$ cat config.mk
export PLATFORM = asap7
export DESIGN_NAME = uart_tx_scheduler_flat
export DESIGN_NICKNAME = d
export VERILOG_FILES = /design/src/rtl/uart_tx_scheduler_if.sv /design/src/rtl/uart_tx_scheduler.sv /design/src/flat_wrapper.sv
export SDC_FILE = /design/constraint.sdc
export NUM_CORES = 1
export LEC_CHECK = 0
export ABC_AREA = 1
export BUFFER_PORTS_ARGS = -buffer_cell BUFx2_ASAP7_75t_R
export CAP_MARGIN = 20
export CORE_UTILIZATION = 54
export CORNER = TC
export CTS_CLUSTER_DIAMETER = 25
export DETAILED_ROUTE_END_ITERATION = 16
export HOLD_SLACK_MARGIN = 12.0
export MAX_ROUTING_LAYER = M5
export PLACE_DENSITY_LB_ADDON = 0.12
export SYNTH_ARGS = -nofsm -noshare
export SYNTH_HDL_FRONTEND = slang
export SYNTH_SLANG_ARGS = --single-unit
$ cat constraint.sdc
# times in ps, capacitances in fF
create_clock -name CLK -period 400 [get_ports CLK]
set_input_delay 80 -clock CLK [delete_from_list [all_inputs] [get_ports CLK]]
set_output_delay 80 -clock CLK [all_outputs]
set_load 1 [all_outputs]
$ cat src/rtl/uart_tx_scheduler_if.sv
// Byte handshake between the packet scheduler and the UART byte transmitter.
// The scheduler side is the master; the transmitter side is the slave.
interface uart_tx_scheduler_if;
  logic [7:0] TX_DATA;
  logic       TX_DATA_READY;
  logic       TX_IDLE;

  modport master (output TX_DATA, output TX_DATA_READY, input TX_IDLE);
  modport slave  (input TX_DATA, input TX_DATA_READY, output TX_IDLE);
endinterface

$ cat src/rtl/uart_tx_scheduler.sv
// Two-channel round-robin packet scheduler for a shared UART transmitter.
// Packet framing: SYNC, channel ID, length, payload, then an 8-bit additive checksum.
module uart_tx_scheduler #(
  parameter logic [7:0] SYNC_BYTE = 8'hA5,
  parameter logic [7:0] CH0_ID    = 8'h00,
  parameter logic [7:0] CH1_ID    = 8'h01
) (
  input  logic                        CLK,
  input  logic                        RST,
  input  logic                        REQ0,
  input  logic [7:0]                  LEN0,
  input  logic [7:0]                  DATA0,
  output logic                        RD0,
  output logic                        GNT0,
  output logic                        DONE0,
  input  logic                        REQ1,
  input  logic [7:0]                  LEN1,
  input  logic [7:0]                  DATA1,
  output logic                        RD1,
  output logic                        GNT1,
  output logic                        DONE1,
  uart_tx_scheduler_if.master         tx,
  output logic                        BUSY
);

  localparam logic [2:0] ST_IDLE    = 3'd0;
  localparam logic [2:0] ST_SYNC    = 3'd1;
  localparam logic [2:0] ST_CHID    = 3'd2;
  localparam logic [2:0] ST_LENB    = 3'd3;
  localparam logic [2:0] ST_PAYLOAD = 3'd4;
  localparam logic [2:0] ST_CSUM    = 3'd5;

  logic [2:0] state_q, state_d;
  logic       sel_q, sel_d;     // granted channel
  logic       last_q, last_d;   // last channel served
  logic [7:0] len_q, len_d;     // latched length, then remaining payload count
  logic [7:0] csum_q, csum_d;

  logic       busy;
  logic       accept;
  logic       rd_pulse;
  logic       done_pulse;
  logic [7:0] tx_byte;

  assign busy   = (state_q != ST_IDLE);
  assign accept = busy & tx.TX_IDLE;

  always_comb begin
    unique case (state_q)
      ST_SYNC:    tx_byte = SYNC_BYTE;
      ST_CHID:    tx_byte = sel_q ? CH1_ID : CH0_ID;
      ST_LENB:    tx_byte = len_q;
      ST_PAYLOAD: tx_byte = sel_q ? DATA1 : DATA0;
      ST_CSUM:    tx_byte = csum_q;
      default:    tx_byte = '0;
    endcase
  end

  always_comb begin
    state_d    = state_q;
    sel_d      = sel_q;
    last_d     = last_q;
    len_d      = len_q;
    csum_d     = csum_q;
    rd_pulse   = 1'b0;
    done_pulse = 1'b0;

    // Every accepted byte except SYNC and the checksum itself feeds the sum.
    if (accept && (state_q == ST_CHID || state_q == ST_LENB || state_q == ST_PAYLOAD))
      csum_d = csum_q + tx_byte;

    case (state_q)
      ST_IDLE: begin
        if (REQ0 || REQ1) begin
          sel_d   = (REQ0 && REQ1) ? ~last_q : REQ1;
          len_d   = sel_d ? LEN1 : LEN0;
          csum_d  = '0;
          state_d = ST_SYNC;
        end
      end
      ST_SYNC: if (accept) state_d = ST_CHID;
      ST_CHID: if (accept) state_d = ST_LENB;
      ST_LENB: if (accept) state_d = (len_q != '0) ? ST_PAYLOAD : ST_CSUM;
      ST_PAYLOAD: begin
        if (accept) begin
          rd_pulse = 1'b1;
          len_d    = len_q - 8'd1;
          if (len_q == 8'd1) state_d = ST_CSUM;
        end
      end
      ST_CSUM: begin
        if (accept) begin
          done_pulse = 1'b1;
          last_d     = sel_q;
          state_d    = ST_IDLE;
        end
      end
      default: state_d = ST_IDLE;
    endcase
  end

  always_ff @(posedge CLK) begin
    if (RST) begin
      state_q <= ST_IDLE;
      sel_q   <= 1'b0;
      last_q  <= 1'b1;
      len_q   <= '0;
      csum_q  <= '0;
    end else begin
      state_q <= state_d;
      sel_q   <= sel_d;
      last_q  <= last_d;
      len_q   <= len_d;
      csum_q  <= csum_d;
    end
  end

  // Pulses are suppressed during reset so an abandoned packet reports nothing.
  assign RD0   = rd_pulse   & ~sel_q & ~RST;
  assign RD1   = rd_pulse   &  sel_q & ~RST;
  assign DONE0 = done_pulse & ~sel_q & ~RST;
  assign DONE1 = done_pulse &  sel_q & ~RST;
  assign GNT0  = busy & ~sel_q;
  assign GNT1  = busy &  sel_q;
  assign BUSY  = busy;

  assign tx.TX_DATA       = tx_byte;
  assign tx.TX_DATA_READY = busy;

endmodule
$ cat src/flat_wrapper.sv
// flat-port wrapper written by rule: the top's interface ports become plain ports
module uart_tx_scheduler_flat 
#(
  parameter logic [7:0] SYNC_BYTE = 8'hA5,
  parameter logic [7:0] CH0_ID    = 8'h00,
  parameter logic [7:0] CH1_ID    = 8'h01
)
  (CLK, RST, REQ0, LEN0, DATA0, RD0, GNT0, DONE0, REQ1, LEN1, DATA1, RD1, GNT1, DONE1, BUSY, tx_TX_DATA, tx_TX_DATA_READY, tx_TX_IDLE);
  uart_tx_scheduler_if tx_i ();
  input  logic CLK;
  input  logic RST;
  input  logic REQ0;
  input  logic [7:0] LEN0;
  input  logic [7:0] DATA0;
  output logic RD0;
  output logic GNT0;
  output logic DONE0;
  input  logic REQ1;
  input  logic [7:0] LEN1;
  input  logic [7:0] DATA1;
  output logic RD1;
  output logic GNT1;
  output logic DONE1;
  output logic BUSY;
  output wire logic [$bits(tx_i.TX_DATA)-1:0] tx_TX_DATA;
  output wire logic [$bits(tx_i.TX_DATA_READY)-1:0] tx_TX_DATA_READY;
  input wire logic [$bits(tx_i.TX_IDLE)-1:0] tx_TX_IDLE;
  assign tx_TX_DATA = tx_i.TX_DATA;
  assign tx_TX_DATA_READY = tx_i.TX_DATA_READY;
  assign tx_i.TX_IDLE = tx_TX_IDLE;
  uart_tx_scheduler #(.SYNC_BYTE(SYNC_BYTE), .CH0_ID(CH0_ID), .CH1_ID(CH1_ID)) u_core (.CLK(CLK), .RST(RST), .REQ0(REQ0), .LEN0(LEN0), .DATA0(DATA0), .RD0(RD0), .GNT0(GNT0), .DONE0(DONE0), .REQ1(REQ1), .LEN1(LEN1), .DATA1(DATA1), .RD1(RD1), .GNT1(GNT1), .DONE1(DONE1), .tx(tx_i), .BUSY(BUSY));
endmodule
==> Yosys cells after proc, flatten, opt, wreduce, memory -nomap -nowiden <==
Index checks and enable logic that the tools add are counted.
{ "op_classes": {"multipliers": 0, "n_mux": 23, "bitwise_logic": 14, "n_shift": 0, "magnitude_cmp": 0, "n_reduce_logical": 13, "eq_ne": 13, "n_div": 0, "addsub": 2} }
{ "op_table": {"columns": ["op", "n"], "rows": [
  ["8-bit two-way mux", 7],
  ["8-bit case mux with 5 select lines", 1],
  ["3-bit two-way mux", 7],
  ["3-bit case mux with 6 select lines", 1],
  ["8-bit case mux with 2 select lines", 1],
  ["2-bit by 1-bit != test with 1-bit output (second input constant)", 6],
  ["1-bit AND", 11],
  ["8-bit adder", 1],
  ["8-bit by 1-bit == test with 1-bit output (second input constant)", 1],
  ["8-bit nonzero test", 1],
  ["8-bit by 1-bit subtractor with 8-bit output (second input constant)", 1],
  ["7-bit AND reduction", 1],
  ["3-bit by 2-bit == test with 1-bit output (second input constant)", 2],
  ["3-bit == test (second input constant)", 2],
  ["1-bit two-way mux", 6],
  ["2-bit AND reduction", 2],
  ["3-bit by 1-bit == test with 1-bit output (second input constant)", 1],
  ["3-bit logical NOT", 1],
  ["1-bit logical OR", 3],
  ["1-bit NOT", 3],
  ["3-bit AND reduction", 1],
  ["3-bit nonzero test", 1],
  ["1-bit logical AND", 2],
  ["2-bit != test (second input constant)", 1],
  ["2-bit nonzero test", 1]
]} }
{ "totals": {"mem_bits_ro": 0, "ram_bits": 0, "word_cells": 70, "reg_bits": 21, "output_inout_bits": 16, "latchBits": 0, "in_bits": 37, "memories": 0} }

==> Logic depth before layout (Yosys ltp) <==
Gate-level depths: netlist of the first run.
{ "depth": {"word_depth": 7, "depth_mapped": 15, "mapped_depth_nobuf": 13} }

==> Worst setup path after synthesis of the first run <==
Ideal clock, no wire load.
{ "synth_path": {"kind": "reg-to-reg", "from": "register u_core.state_q[2]", "to": "register u_core.csum_q[4]", "setup_time_ps": 18.4, "synth_period_minus_slack_ps": 339.5, "required_time_ps": 381.6, "slack_ps": 60.5, "t_arrival_ps": 321.1, "path_stages_with_launch": 14, "n_path_buf": 2, "path_cell_list": "DFFHQNx1 > BUFx6f > INVx8 > NOR2x2 > BUFx6f > NAND3x1 > NAND2x1 > OR2x2 > FAx1 > INVx1 > OAI21x1 > AOI21x1 > XOR2x2 > OA21x2"} }
{ "synth_via": {"word_cells_on_any_way": 16, "cone_classes": "1 x add/sub; 5 x eq/ne; 4 x mux; 1 x bitwise; 5 x reduce/logical"} }
{ "synth_lines": {"columns": ["element", "line", "rtl"], "rows": [
  ["start, declared", "uart_tx_scheduler.sv:33", "logic [2:0] state_q, state_d;"],
  ["start signal, assigned", "uart_tx_scheduler.sv:110", "state_q <= state_d;"],
  ["3-bit == test, or another cell as far along", "uart_tx_scheduler.sv:49", "unique case (state_q)"],
  ["8-bit case mux with 5 select lines (*)", "uart_tx_scheduler.sv:49", null],
  ["net tx_TX_DATA[1]", "flat_wrapper.sv:25", "output wire logic [$bits(tx_i.TX_DATA)-1:0] tx_TX_DATA;"],
  ["8-bit adder (*)", "uart_tx_scheduler.sv:70", "csum_d = csum_q + tx_byte;"],
  ["8-bit two-way mux (*)", "uart_tx_scheduler.sv:69", "if (accept && (state_q == ST_CHID || state_q == ST_LENB || state_q == ST_PAYLOAD))"],
  ["8-bit two-way mux", "uart_tx_scheduler.sv:74", "if (REQ0 || REQ1) begin"],
  ["8-bit two-way mux (*)", "uart_tx_scheduler.sv:72", "case (state_q)"],
  ["end signal, assigned", "uart_tx_scheduler.sv:114", "csum_q <= csum_d;"],
  ["end, declared", "uart_tx_scheduler.sv:37", "logic [7:0] csum_q, csum_d;"]
]} }
The timed path passes the listed nets; every way through them passes the cells marked *.
A chain may end at the register's enable or synchronous reset.

==> Worst setup path in the final report of the first run <==
{ "layout_path": {"from": "register u_core.state_q[2]", "to": "output tx_TX_DATA[7]"} }
{ "layout_via": {"elab_chain_cells": 2, "word_cells_on_any_way": 6, "cone_classes": "5 x eq/ne; 1 x mux"} }
{ "layout_lines": {"columns": ["element", "line"], "rows": [
  ["3-bit == test, or another cell as far along", "uart_tx_scheduler.sv:49"],
  ["8-bit case mux with 5 select lines (*)", "uart_tx_scheduler.sv:49"],
  ["end, declared", "flat_wrapper.sv:25"]
]} }
Mark *: on every way between the ends. The rest lies on a longest branch, timed or not.

==> impl_metrics.py, run 1 <==
metrics = {
    "critical_path": {
        "max_stage_delay_ps": 81,
        "path_max_fanout": 11,
        "required_ps": 320,
        "critPathSlowestCell": "DFFHQNx1",
        "reg2reg_depth": 12,
        "cp-end-kind": "output pin",
        "cp-start-kind": "flip-flop",
        "worst_ep_arrival_time_ps": 308,
        "crit_family": "buffers and inverters",
        "crit_type": "flip-flop to output pin",
        "critPathBufInv": 4,
        "r2r_end": "u_core.csum_q[4]$_SDFF_PP0_",
        "cp_cell_sequence": "INVx8, NAND2x2, BUFx3, INVx1, AO221x1, BUFx2",
        "r2r_slack_ps": 41,
        "rr_startpoint": "u_core.state_q[2]$_SDFFE_PP0P_",
    },
    "clock_tree": {
        "clk_pin_slew_ps": 40,
        "cts_inserted_buffers": 3,
        "cts_hold_buffers": 0,
        "cts.path.max_buffers": 2,
        "cts.sinks": 21,
        "root_buffer": "BUFx2",
        "cts_resized": 0,
        "postCtsSetupBuffers": 0,
        "cts_tree": "built",
        "h-tree-depth": 1,
        "clock_latency_ps": 50,
    },
    "worst_hold_path": {
        "holdPathStages": 2,
        "holdPathEnd": "u_core.len_q[1]$_SDFFE_PP0P_",
        "hold_path.startpoint": "RST",
        "min_path_type": "input port to flip-flop",
    },
    "global_routing": {
        "grt_pass1_wl_um": 1120,
        "grt_overflow": 0,
        "track_usage_pct": 11.5,
        "grt_max_degree": 14,
        "grt_pass1_vias": 2503,
    },
    "timing": {
        "hold_violations": 0,
        "max_freq_mhz": 2580,
        "finalSetupViolCount": 0,
        "finalCritPeriodShare_pct": 96.9,
        "rsz0062_at_grt": "false",
        "slew_headroom_pct": 64.6,
        "setup_tns_ps": 0,
        "post-route-min-period_ps": 388,
        "worst_pin_slew_ps": 113,
        "maxSlewViolCount": 0,
        "clock_skew_ps": 4.41,
    },
    "die": {
        "die_w_um": 9.76,
        "core_area_um2": 58.4,
        "die_y_um": 9.76,
        "start_util_pct": 55.7,
        "ios": 53,
        "rows": 28,
        "dieArea_um2": 95.3,
    },
    "finish": {
        "multiInputGateArea_um2": 22.9,
        "seqCellArea_um2": 6.12,
        "diodes": 0,
        "fin_nets": 385,
        "fin_util_pct": 64.7,
        "drive_gt1_share_pct": 37.9,
        "syn2layout_area_growth_pct": 16.0,
        "n_fill_cell": 368,
    },
    "synthesis": {
        "synth_top_area_share_pct": 18.8,
        "ys.flop_type": "DFFHQNx1",
        "synth_top_area_cell": "DFFHQNx1",
        "yosysWarnings": 1,
        "mappedNetlistArea_um2": 32.5,
        "ys_types": 33,
        "avgSynthCellArea_um2": 0.111,
        "synth.yosys.seq_area_share_pct": 18.8,
        "synth-seq-cells": 21,
        "synth_cells": 293,
        "async_flop_share_pct": 0,
        "synthTopCellsByArea": "DFFHQNx1 19%, OA21x2 8.8%, NAND2x1 7.3%, AO21x1 6.7%, AOI21x1 6.1%",
        "syn-num-nets": 331,
    },
    "run": {
        "cap_violations": 0,
    },
    "power": {
        "pwr-share-comb_pct": 69.5,
        "power_density_mw_per_mm2": 12800,
        "switchingPower_uw": 229,
        "p_int_uw": 255,
        "power.share.sequential_pct": 24.0,
        "p_leak_uw": 0.0325,
        "ir_drop_v": 0.00253,
        "clkPwrFrac_pct": 6.4,
        "swShare_pct": 47.3,
    },
    "drt": {
        "routed_via_density": 6.59,
        "firstDrtPassIters": 4,
        "wire_per_inst_um": 1.65,
        "drtAntennaViolNets": 0,
        "vias": 2650,
        "drt_wl_total_um": 662,
        "route.detailed.drc": 0,
        "first_iter_violations": 19,
    },
    "place": {
        "gp_routability_congestion": 0.603,
        "dp_hpwl_um": 542,
        "io_buffers": 52,
    },
    "run_status": {
        "status": "complete, no violations",
    },
}
synthesized netlist by cell type, drive strengths merged (4+ instances only):
master,n
NAND2,30
OA211,7
AND3,13
XOR2,5
BUF,12
NOR3,5
AND2,12
AO21,25
INV,47
AOI21,17
OR2,4
NOR2,22
DFFHQN,21
NAND3,12
OAI21,16
OR3,9
OA21,28
how the worst max path moves through the flow:
stage | start | endpoint | slack (ps) | cells after the start
5_1_grt | u_core.state_q[2]$_SDFFE_PP0P_ | tx_TX_DATA[7] | 1 | 6
4_1_cts | u_core.state_q[1]$_SDFFE_PP0P_ | tx_TX_DATA[7] | 7 | 6
3_3_place_gp | u_core.state_q[1]$_SDFFE_PP0P_ | u_core.csum_q[4]$_SDFF_PP0_ | 48 | 11
2_1_floorplan | u_core.state_q[2]$_SDFFE_PP0P_ | u_core.csum_q[4]$_SDFF_PP0_ | 61 | 13
3_5_place_dp | u_core.state_q[2]$_SDFFE_PP0P_ | u_core.csum_q[4]$_SDFF_PP0_ | 41 | 12
6_report | u_core.state_q[2]$_SDFFE_PP0P_ | tx_TX_DATA[7] | 12 | 6
per-layer routing:
metal	wire (µm)	global-route usage, %	up-vias	share of wire (%)
M4	45	1.39	33	6.8
M3	330	18.8	140	50
M6	0	-	0	0
M7	0	-	-	0
M2	259	19.5	1400	39
M5	27	2.81	0	4.1
M1	-	-	1077	-
logic make-up after synthesis:
family / share of synthesized area [%]
DFF: 18.8
AOI/OAI and AO/OA: 32.2
xor gates and xnor gates: 3.00
buffers and inverters: 10.8
and+or+nand+nor: 34.6
adders and majority gates: 0.628
sequential cells by signal, summed over array words and instances (netlist names):
register	count
u_core.len_q	8
u_core.last_q	1
u_core.state_q	3
u_core.csum_q	8
u_core.sel_q	1
metrics by stage:
stage | std cells | instance area (µm²) | setup WS [ps] | hold slack, ps | power (µW)
after floorplan | 293 | 32.5 | 60.5 | 64.2 | 412
after global placement | 396 | 37.3 | 47.7 | 67.8 | 452
after detailed placement | 396 | 37.3 | 41.4 | 68.3 | 453
after CTS | 400 | 37.6 | 7.48 | 42.4 | 482
after global routing | 402 | 37.7 | 1.19 | 41.6 | 504
final | 402 | 37.7 | 12.3 | 43.5 | 484
power by group through the flow:
stage / combinational [µW] / clock, µW / sequential [µW]
2_1_floorplan: 297 / 0 / 115
3_3_place_gp: 332 / 0 / 120
3_5_place_dp: 333 / 0 / 120
4_1_cts: 334 / 31.5 / 117
5_1_grt: 353 / 33.2 / 118
6_report: 336 / 31.1 / 116
final cells by class:
cell class                      count  share of cell area (%)
Timing Repair Buffer               61                    12.1
Inverter                           47                    5.87
Sequential cell                    21                    16.2
Multi-Input combinational cell    213                    60.7
Clock buffer                        4                   0.772
Tap cell                           56                    4.33
placed cells by master, fill, tap and decap left out, drive strengths merged, types with 4 or more instances in the layout:
cell	count
AOI21	17
OR3	9
INV	47
XOR2	5
NAND3	12
NAND2	30
BUF	65
DFFHQN	21
OR2	4
AND2	12
AND3	13
OA211	7
NOR2	22
AO21	25
OAI21	16
OA21	28
NOR3	5
Note: power is estimated with default switching activity, not from simulation.
==> run 2, diff against run 1 <==
CORE_UTILIZATION = 55   (was 54)
SKIP_CTS_REPAIR_TIMING = 1   (was not set)
==> run 2 against run 1 <==
- clock power fell by 4%
- register-to-register slack hardly changed
- cell area up 0.15%
- critical path type unchanged
==> impl_metrics.py, run 2 (synthesized netlist as in run 1, its figures left out) <==
metrics = {
    "run_status": {
        "status": "complete, no violations",
    },
    "timing": {
        "worst_pin_slew_ps": 80.9,
        "finalCritPeriodShare_pct": 96.4,
        "max_freq_mhz": 2590,
        "maxSlewViolCount": 0,
        "setup_tns_ps": 0,
        "hold_violations": 0,
        "finalSetupViolCount": 0,
        "slew_headroom_pct": 74.7,
        "clock_skew_ps": 3.83,
        "hold_ws_ps": 45.1,
        "post-route-min-period_ps": 386,
        "rsz0062_at_grt": "false",
    },
    "drt": {
        "route.detailed.drc": 0,
        "first_iter_violations": 36,
        "wire_per_inst_um": 1.57,
        "firstDrtPassIters": 2,
        "wl_m2_um": 238,
        "drt_wl_total_um": 632,
        "routed_via_density": 6.32,
        "m3_length_um": 334,
        "wl_m4_um": 33,
        "drtAntennaViolNets": 0,
        "vias": 2541,
    },
    "critical_path": {
        "cp-start-kind": "flip-flop",
        "cp-end-kind": "output pin",
        "required_ps": 320,
        "cp-startpoint": "u_core.state_q[0]$_SDFFE_PP0P_",
        "rr_startpoint": "u_core.state_q[1]$_SDFFE_PP0P_",
        "crit_type": "flip-flop to output pin",
        "path_max_fanout": 12,
        "worst_ep_arrival_time_ps": 306,
    },
    "global_routing": {
        "track_usage_pct": 10.9,
        "grt_overflow": 0,
        "grt_max_degree": 14,
        "grt_pass1_vias": 2423,
        "grt_pass1_wl_um": 1070,
    },
    "power": {
        "p_leak_uw": 0.0327,
        "ir_drop_v": 0.00299,
        "p_int_uw": 255,
        "power_density_mw_per_mm2": 12700,
        "clkPwrFrac_pct": 6.2,
        "power.share.sequential_pct": 24.3,
        "pwr-share-comb_pct": 69.5,
        "switchingPower_uw": 226,
        "swShare_pct": 46.9,
    },
    "place": {
        "gp_routability_congestion": 0.597,
        "dp_cells": 397,
        "io_buffers": 52,
        "dp_hpwl_um": 542,
    },
    "finish": {
        "syn2layout_area_growth_pct": 16.2,
        "drive_gt1_share_pct": 37.9,
        "fin_nets": 385,
        "diodes": 0,
        "reg_top3": "u_core.csum_q (8), u_core.len_q (8), u_core.state_q (3)",
        "layout.cells.non_filler": 402,
        "n_fill_cell": 358,
        "fin_util_pct": 65.7,
        "final_common_cell": "BUFx2",
        "final_cell_mix": "56 x BUFx2, 45 x INVx1, 28 x OA21x2",
    },
    "worst_hold_path": {
        "min_path_type": "input port to flip-flop",
        "hold_path.startpoint": "RST",
    },
    "clock_tree": {
        "clock_latency_ps": 48,
        "cts.sinks": 21,
        "cts_tree": "built",
        "cts.path.max_buffers": 2,
        "h-tree-depth": 1,
        "cts_inserted_buffers": 3,
        "root_buffer": "BUFx2",
        "clk_pin_slew_ps": 37,
    },
    "die": {
        "core_area_um2": 57.6,
        "start_util_pct": 56.5,
        "die_w_um": 9.69,
        "die_y_um": 9.69,
        "dieArea_um2": 93.9,
        "ios": 53,
        "rows": 28,
    },
    "run": {
        "cap_violations": 0,
    },
}
==> run 2: per-stage QoR <==
stage	setup WS (ps)	cell area (µm²)	power (µW)
final	14.5	37.8	481
after global routing	1.25	37.8	501
after CTS	7.97	37.7	480
after detailed placement	41.8	37.4	452
after global placement	48.7	37.4	451
after floorplan	60.5	32.5	412
==> run 2: worst max-delay path, cell delays in order, from the launching register on <==
cell      delay (ps)
DFFHQNx1          72
AND2x4            35
NAND2x2           36
BUFx3             39
INVx1             14
AO221x1           34
BUFx2             23
==> run 2: layer usage <==
metal  global-route usage, %  part of all wire (%)
M2                      17.9                    38
M7                         -                     0
M3                      18.7                    53
M6                         -                     0
M5                      2.73                   4.1
M4                      1.10                   5.2
==> run 2: layout make-up <==
class                           count  area [µm²]  share of cell area, %
Timing Repair Buffer               61        4.64                   12.3
Clock buffer                        4       0.292                  0.771
Sequential cell                    21        6.12                   16.2
Tap cell                           56        1.63                   4.32
Multi-Input combinational cell    213        22.9                   60.6
Inverter                           47        2.22                   5.86
==> run 2: worst paths after layout <==
check | slack, ps | endpoint | cells past startpoint
max | 14 | tx_TX_DATA[7] | 6
min | 45 | u_core.len_q[1]$_SDFFE_PP0P_ | 2
max reg2reg | 40 | u_core.csum_q[4]$_SDFF_PP0_ | 12
min reg2reg | 67 | u_core.csum_q[6]$_SDFF_PP0_ | 2
==> run 2: power by group through the flow <==
stage | Clock [µW] | Sequential (µW) | Combinational (µW)
after global routing | 32.0 | 118 | 350
after floorplan | 0 | 115 | 297
after global placement | 0 | 121 | 331
final | 29.9 | 117 | 334
after CTS | 30.3 | 118 | 332
after detailed placement | 0 | 121 | 332
==> run 3, diff against run 2 <==
==> constraint.sdc (replaced) <==
# times in ps, capacitances in fF
create_clock -name CLK -period 450 [get_ports CLK]
set_input_delay 45 -clock CLK [delete_from_list [all_inputs] [get_ports CLK]]
set_output_delay 45 -clock CLK [all_outputs]
set_load 1 [all_outputs]
==> run 3 against run 2 <==
- core utilization decreased by 0.89 points
- largest power group unchanged
- die area unchanged
- highest routed layer unchanged
- routed wire length increased by 0.16%
==> impl_metrics.py, run 3 (synthesized netlist as in run 1, its figures left out) <==
metrics = {
    "timing": {
        "maxSlewViolCount": 0,
        "setup_tns_ps": 0,
        "clock_skew_ps": 4.56,
        "slew_headroom_pct": 66.8,
        "worst_pin_slew_ps": 106,
        "max_freq_mhz": 2580,
        "post-route-min-period_ps": 387,
        "fin_ws_ps": 62.6,
        "finalSetupViolCount": 0,
        "finalCritPeriodShare_pct": 86.1,
        "rsz0062_at_grt": "false",
        "hold_ws_ps": 25.7,
        "hold_violations": 0,
    },
    "run_status": {
        "status": "complete, no violations",
    },
    "place": {
        "dp_slack_ps": 63.6,
        "io_buffers": 52,
        "dp_cells": 392,
        "gp_routability_congestion": 0.590,
        "dpl_cell_area_um2": 36.9,
        "dp_hpwl_um": 537,
    },
    "clock_tree": {
        "cts.path.max_buffers": 2,
        "clock_latency_ps": 48,
        "cts.sinks": 21,
        "root_buffer": "BUFx2",
        "cts_tree": "built",
        "clk_pin_slew_ps": 39,
        "h-tree-depth": 1,
        "cts_inserted_buffers": 3,
    },
    "finish": {
        "diodes": 0,
        "final_common_cell": "BUFx2",
        "syn2layout_area_growth_pct": 14.7,
        "fin_nets": 380,
        "reg_top3": "u_core.csum_q (8), u_core.len_q (8), u_core.state_q (3)",
        "drive_gt1_share_pct": 37.0,
        "design_area_um2": 37.3,
        "layout.cells.non_filler": 397,
        "final_cell_mix": "57 x BUFx2, 45 x INVx1, 28 x OA21x2",
    },
    "global_routing": {
        "grt_pass1_wl_um": 1080,
        "track_usage_pct": 11.1,
        "grt_overflow": 0,
        "grt_pass1_vias": 2534,
        "grt_max_degree": 14,
    },
    "critical_path": {
        "critPathBufInv": 2,
        "critPathSlowestCell": "DFFHQNx1",
        "crit_family": "simple AND/OR/NAND/NOR gates",
        "cp-start-kind": "flip-flop",
        "r2r_slack_ps": 63,
        "max_stage_delay_ps": 97,
        "rr_startpoint": "u_core.state_q[2]$_SDFFE_PP0P_",
        "path_max_fanout": 11,
        "worst_ep_arrival_time_ps": 426,
        "cp-end-kind": "flip-flop",
        "r2r_end": "u_core.csum_q[4]$_SDFF_PP0_",
        "cp.depth": 11,
        "reg2reg_depth": 11,
        "cp_cell_sequence": "INVx8, NOR2x2, NAND3x1, NAND2x1, OR2x2, FAx1, INVx1, OAI21x1, AOI21x1, XOR2x2, OA21x2",
        "crit_type": "flip-flop to flip-flop",
        "required_ps": 489,
    },
    "power": {
        "p_leak_uw": 0.0317,
        "power_density_mw_per_mm2": 11300,
        "ir_drop_v": 0.00277,
    },
    "die": {
        "die_w_um": 9.69,
        "ios": 53,
        "start_util_pct": 56.5,
        "core_area_um2": 57.6,
        "dieArea_um2": 93.9,
        "rows": 28,
        "die_y_um": 9.69,
    },
    "drt": {
        "routed_via_density": 6.41,
        "drtAntennaViolNets": 0,
        "vias": 2545,
        "firstDrtPassIters": 3,
        "first_iter_violations": 22,
        "drt_wl_total_um": 633,
        "wire_per_inst_um": 1.59,
        "route.detailed.drc": 0,
    },
    "worst_hold_path": {
        "holdPathEnd": "u_core.sel_q$_SDFFE_PP0P_",
        "holdPathStages": 3,
        "hold_path.startpoint": "REQ0",
        "min_path_type": "input port to flip-flop",
    },
    "run": {
        "cap_violations": 0,
    },
}
run 3: changes by cell type in the layout (fill, tap and decap cells not counted), sizes merged:
cell	change
BUF	-5
run 3: through the flow:
stage	utilization [%]	total power, µW
global placement	64.2	397
finish	64.8	422
floorplan	-	367
CTS	64.7	423
global route	64.8	439
detailed placement	64.2	398
run 3: report_power, final:
part           total (µW)  switching [µW]  internal (µW)
Sequential            104            19.5           85.0
Clock                26.9            17.8           9.10
Combinational         290             163            128
run 3: worst min-delay path: stages:
cell and delay (ps):
BUFx2 16, OAI21x1 12, AO22x1 21
run 3: per-layer routing:
layer | vias to the layer above | track usage (%) | wire (µm)
M1 | 1067 | - | -
M2 | 1312 | 17.8 | 240
M3 | 130 | 19.2 | 326
M4 | 36 | 0.928 | 35
M5 | 0 | 3.34 | 31
M6 | 0 | - | 0
M7 | - | - | 0
run 3: worst max-delay path by stage:
| stage | start | slack, ps | end |
|---|---|---|---|
| after global routing | u_core.state_q[2]$_SDFFE_PP0P_ | 47 | u_core.csum_q[4]$_SDFF_PP0_ |
| after floorplan | u_core.state_q[2]$_SDFFE_PP0P_ | 111 | u_core.csum_q[4]$_SDFF_PP0_ |
| after detailed placement | u_core.state_q[2]$_SDFFE_PP0P_ | 64 | u_core.csum_q[4]$_SDFF_PP0_ |
| final | u_core.state_q[2]$_SDFFE_PP0P_ | 63 | u_core.csum_q[4]$_SDFF_PP0_ |
| after CTS | u_core.state_q[2]$_SDFFE_PP0P_ | 64 | u_core.csum_q[4]$_SDFF_PP0_ |
| after global placement | u_core.state_q[2]$_SDFFE_PP0P_ | 70 | u_core.csum_q[4]$_SDFF_PP0_ |
run 3: area by class of cell:
type,instances,area [µm²]
Clock buffer,4,0.292
Fill cell,342,20.3
Sequential cell,21,6.12
Multi-Input combinational cell,213,22.9
Tap cell,56,1.63
Inverter,47,2.22
Timing Repair Buffer,56,4.13
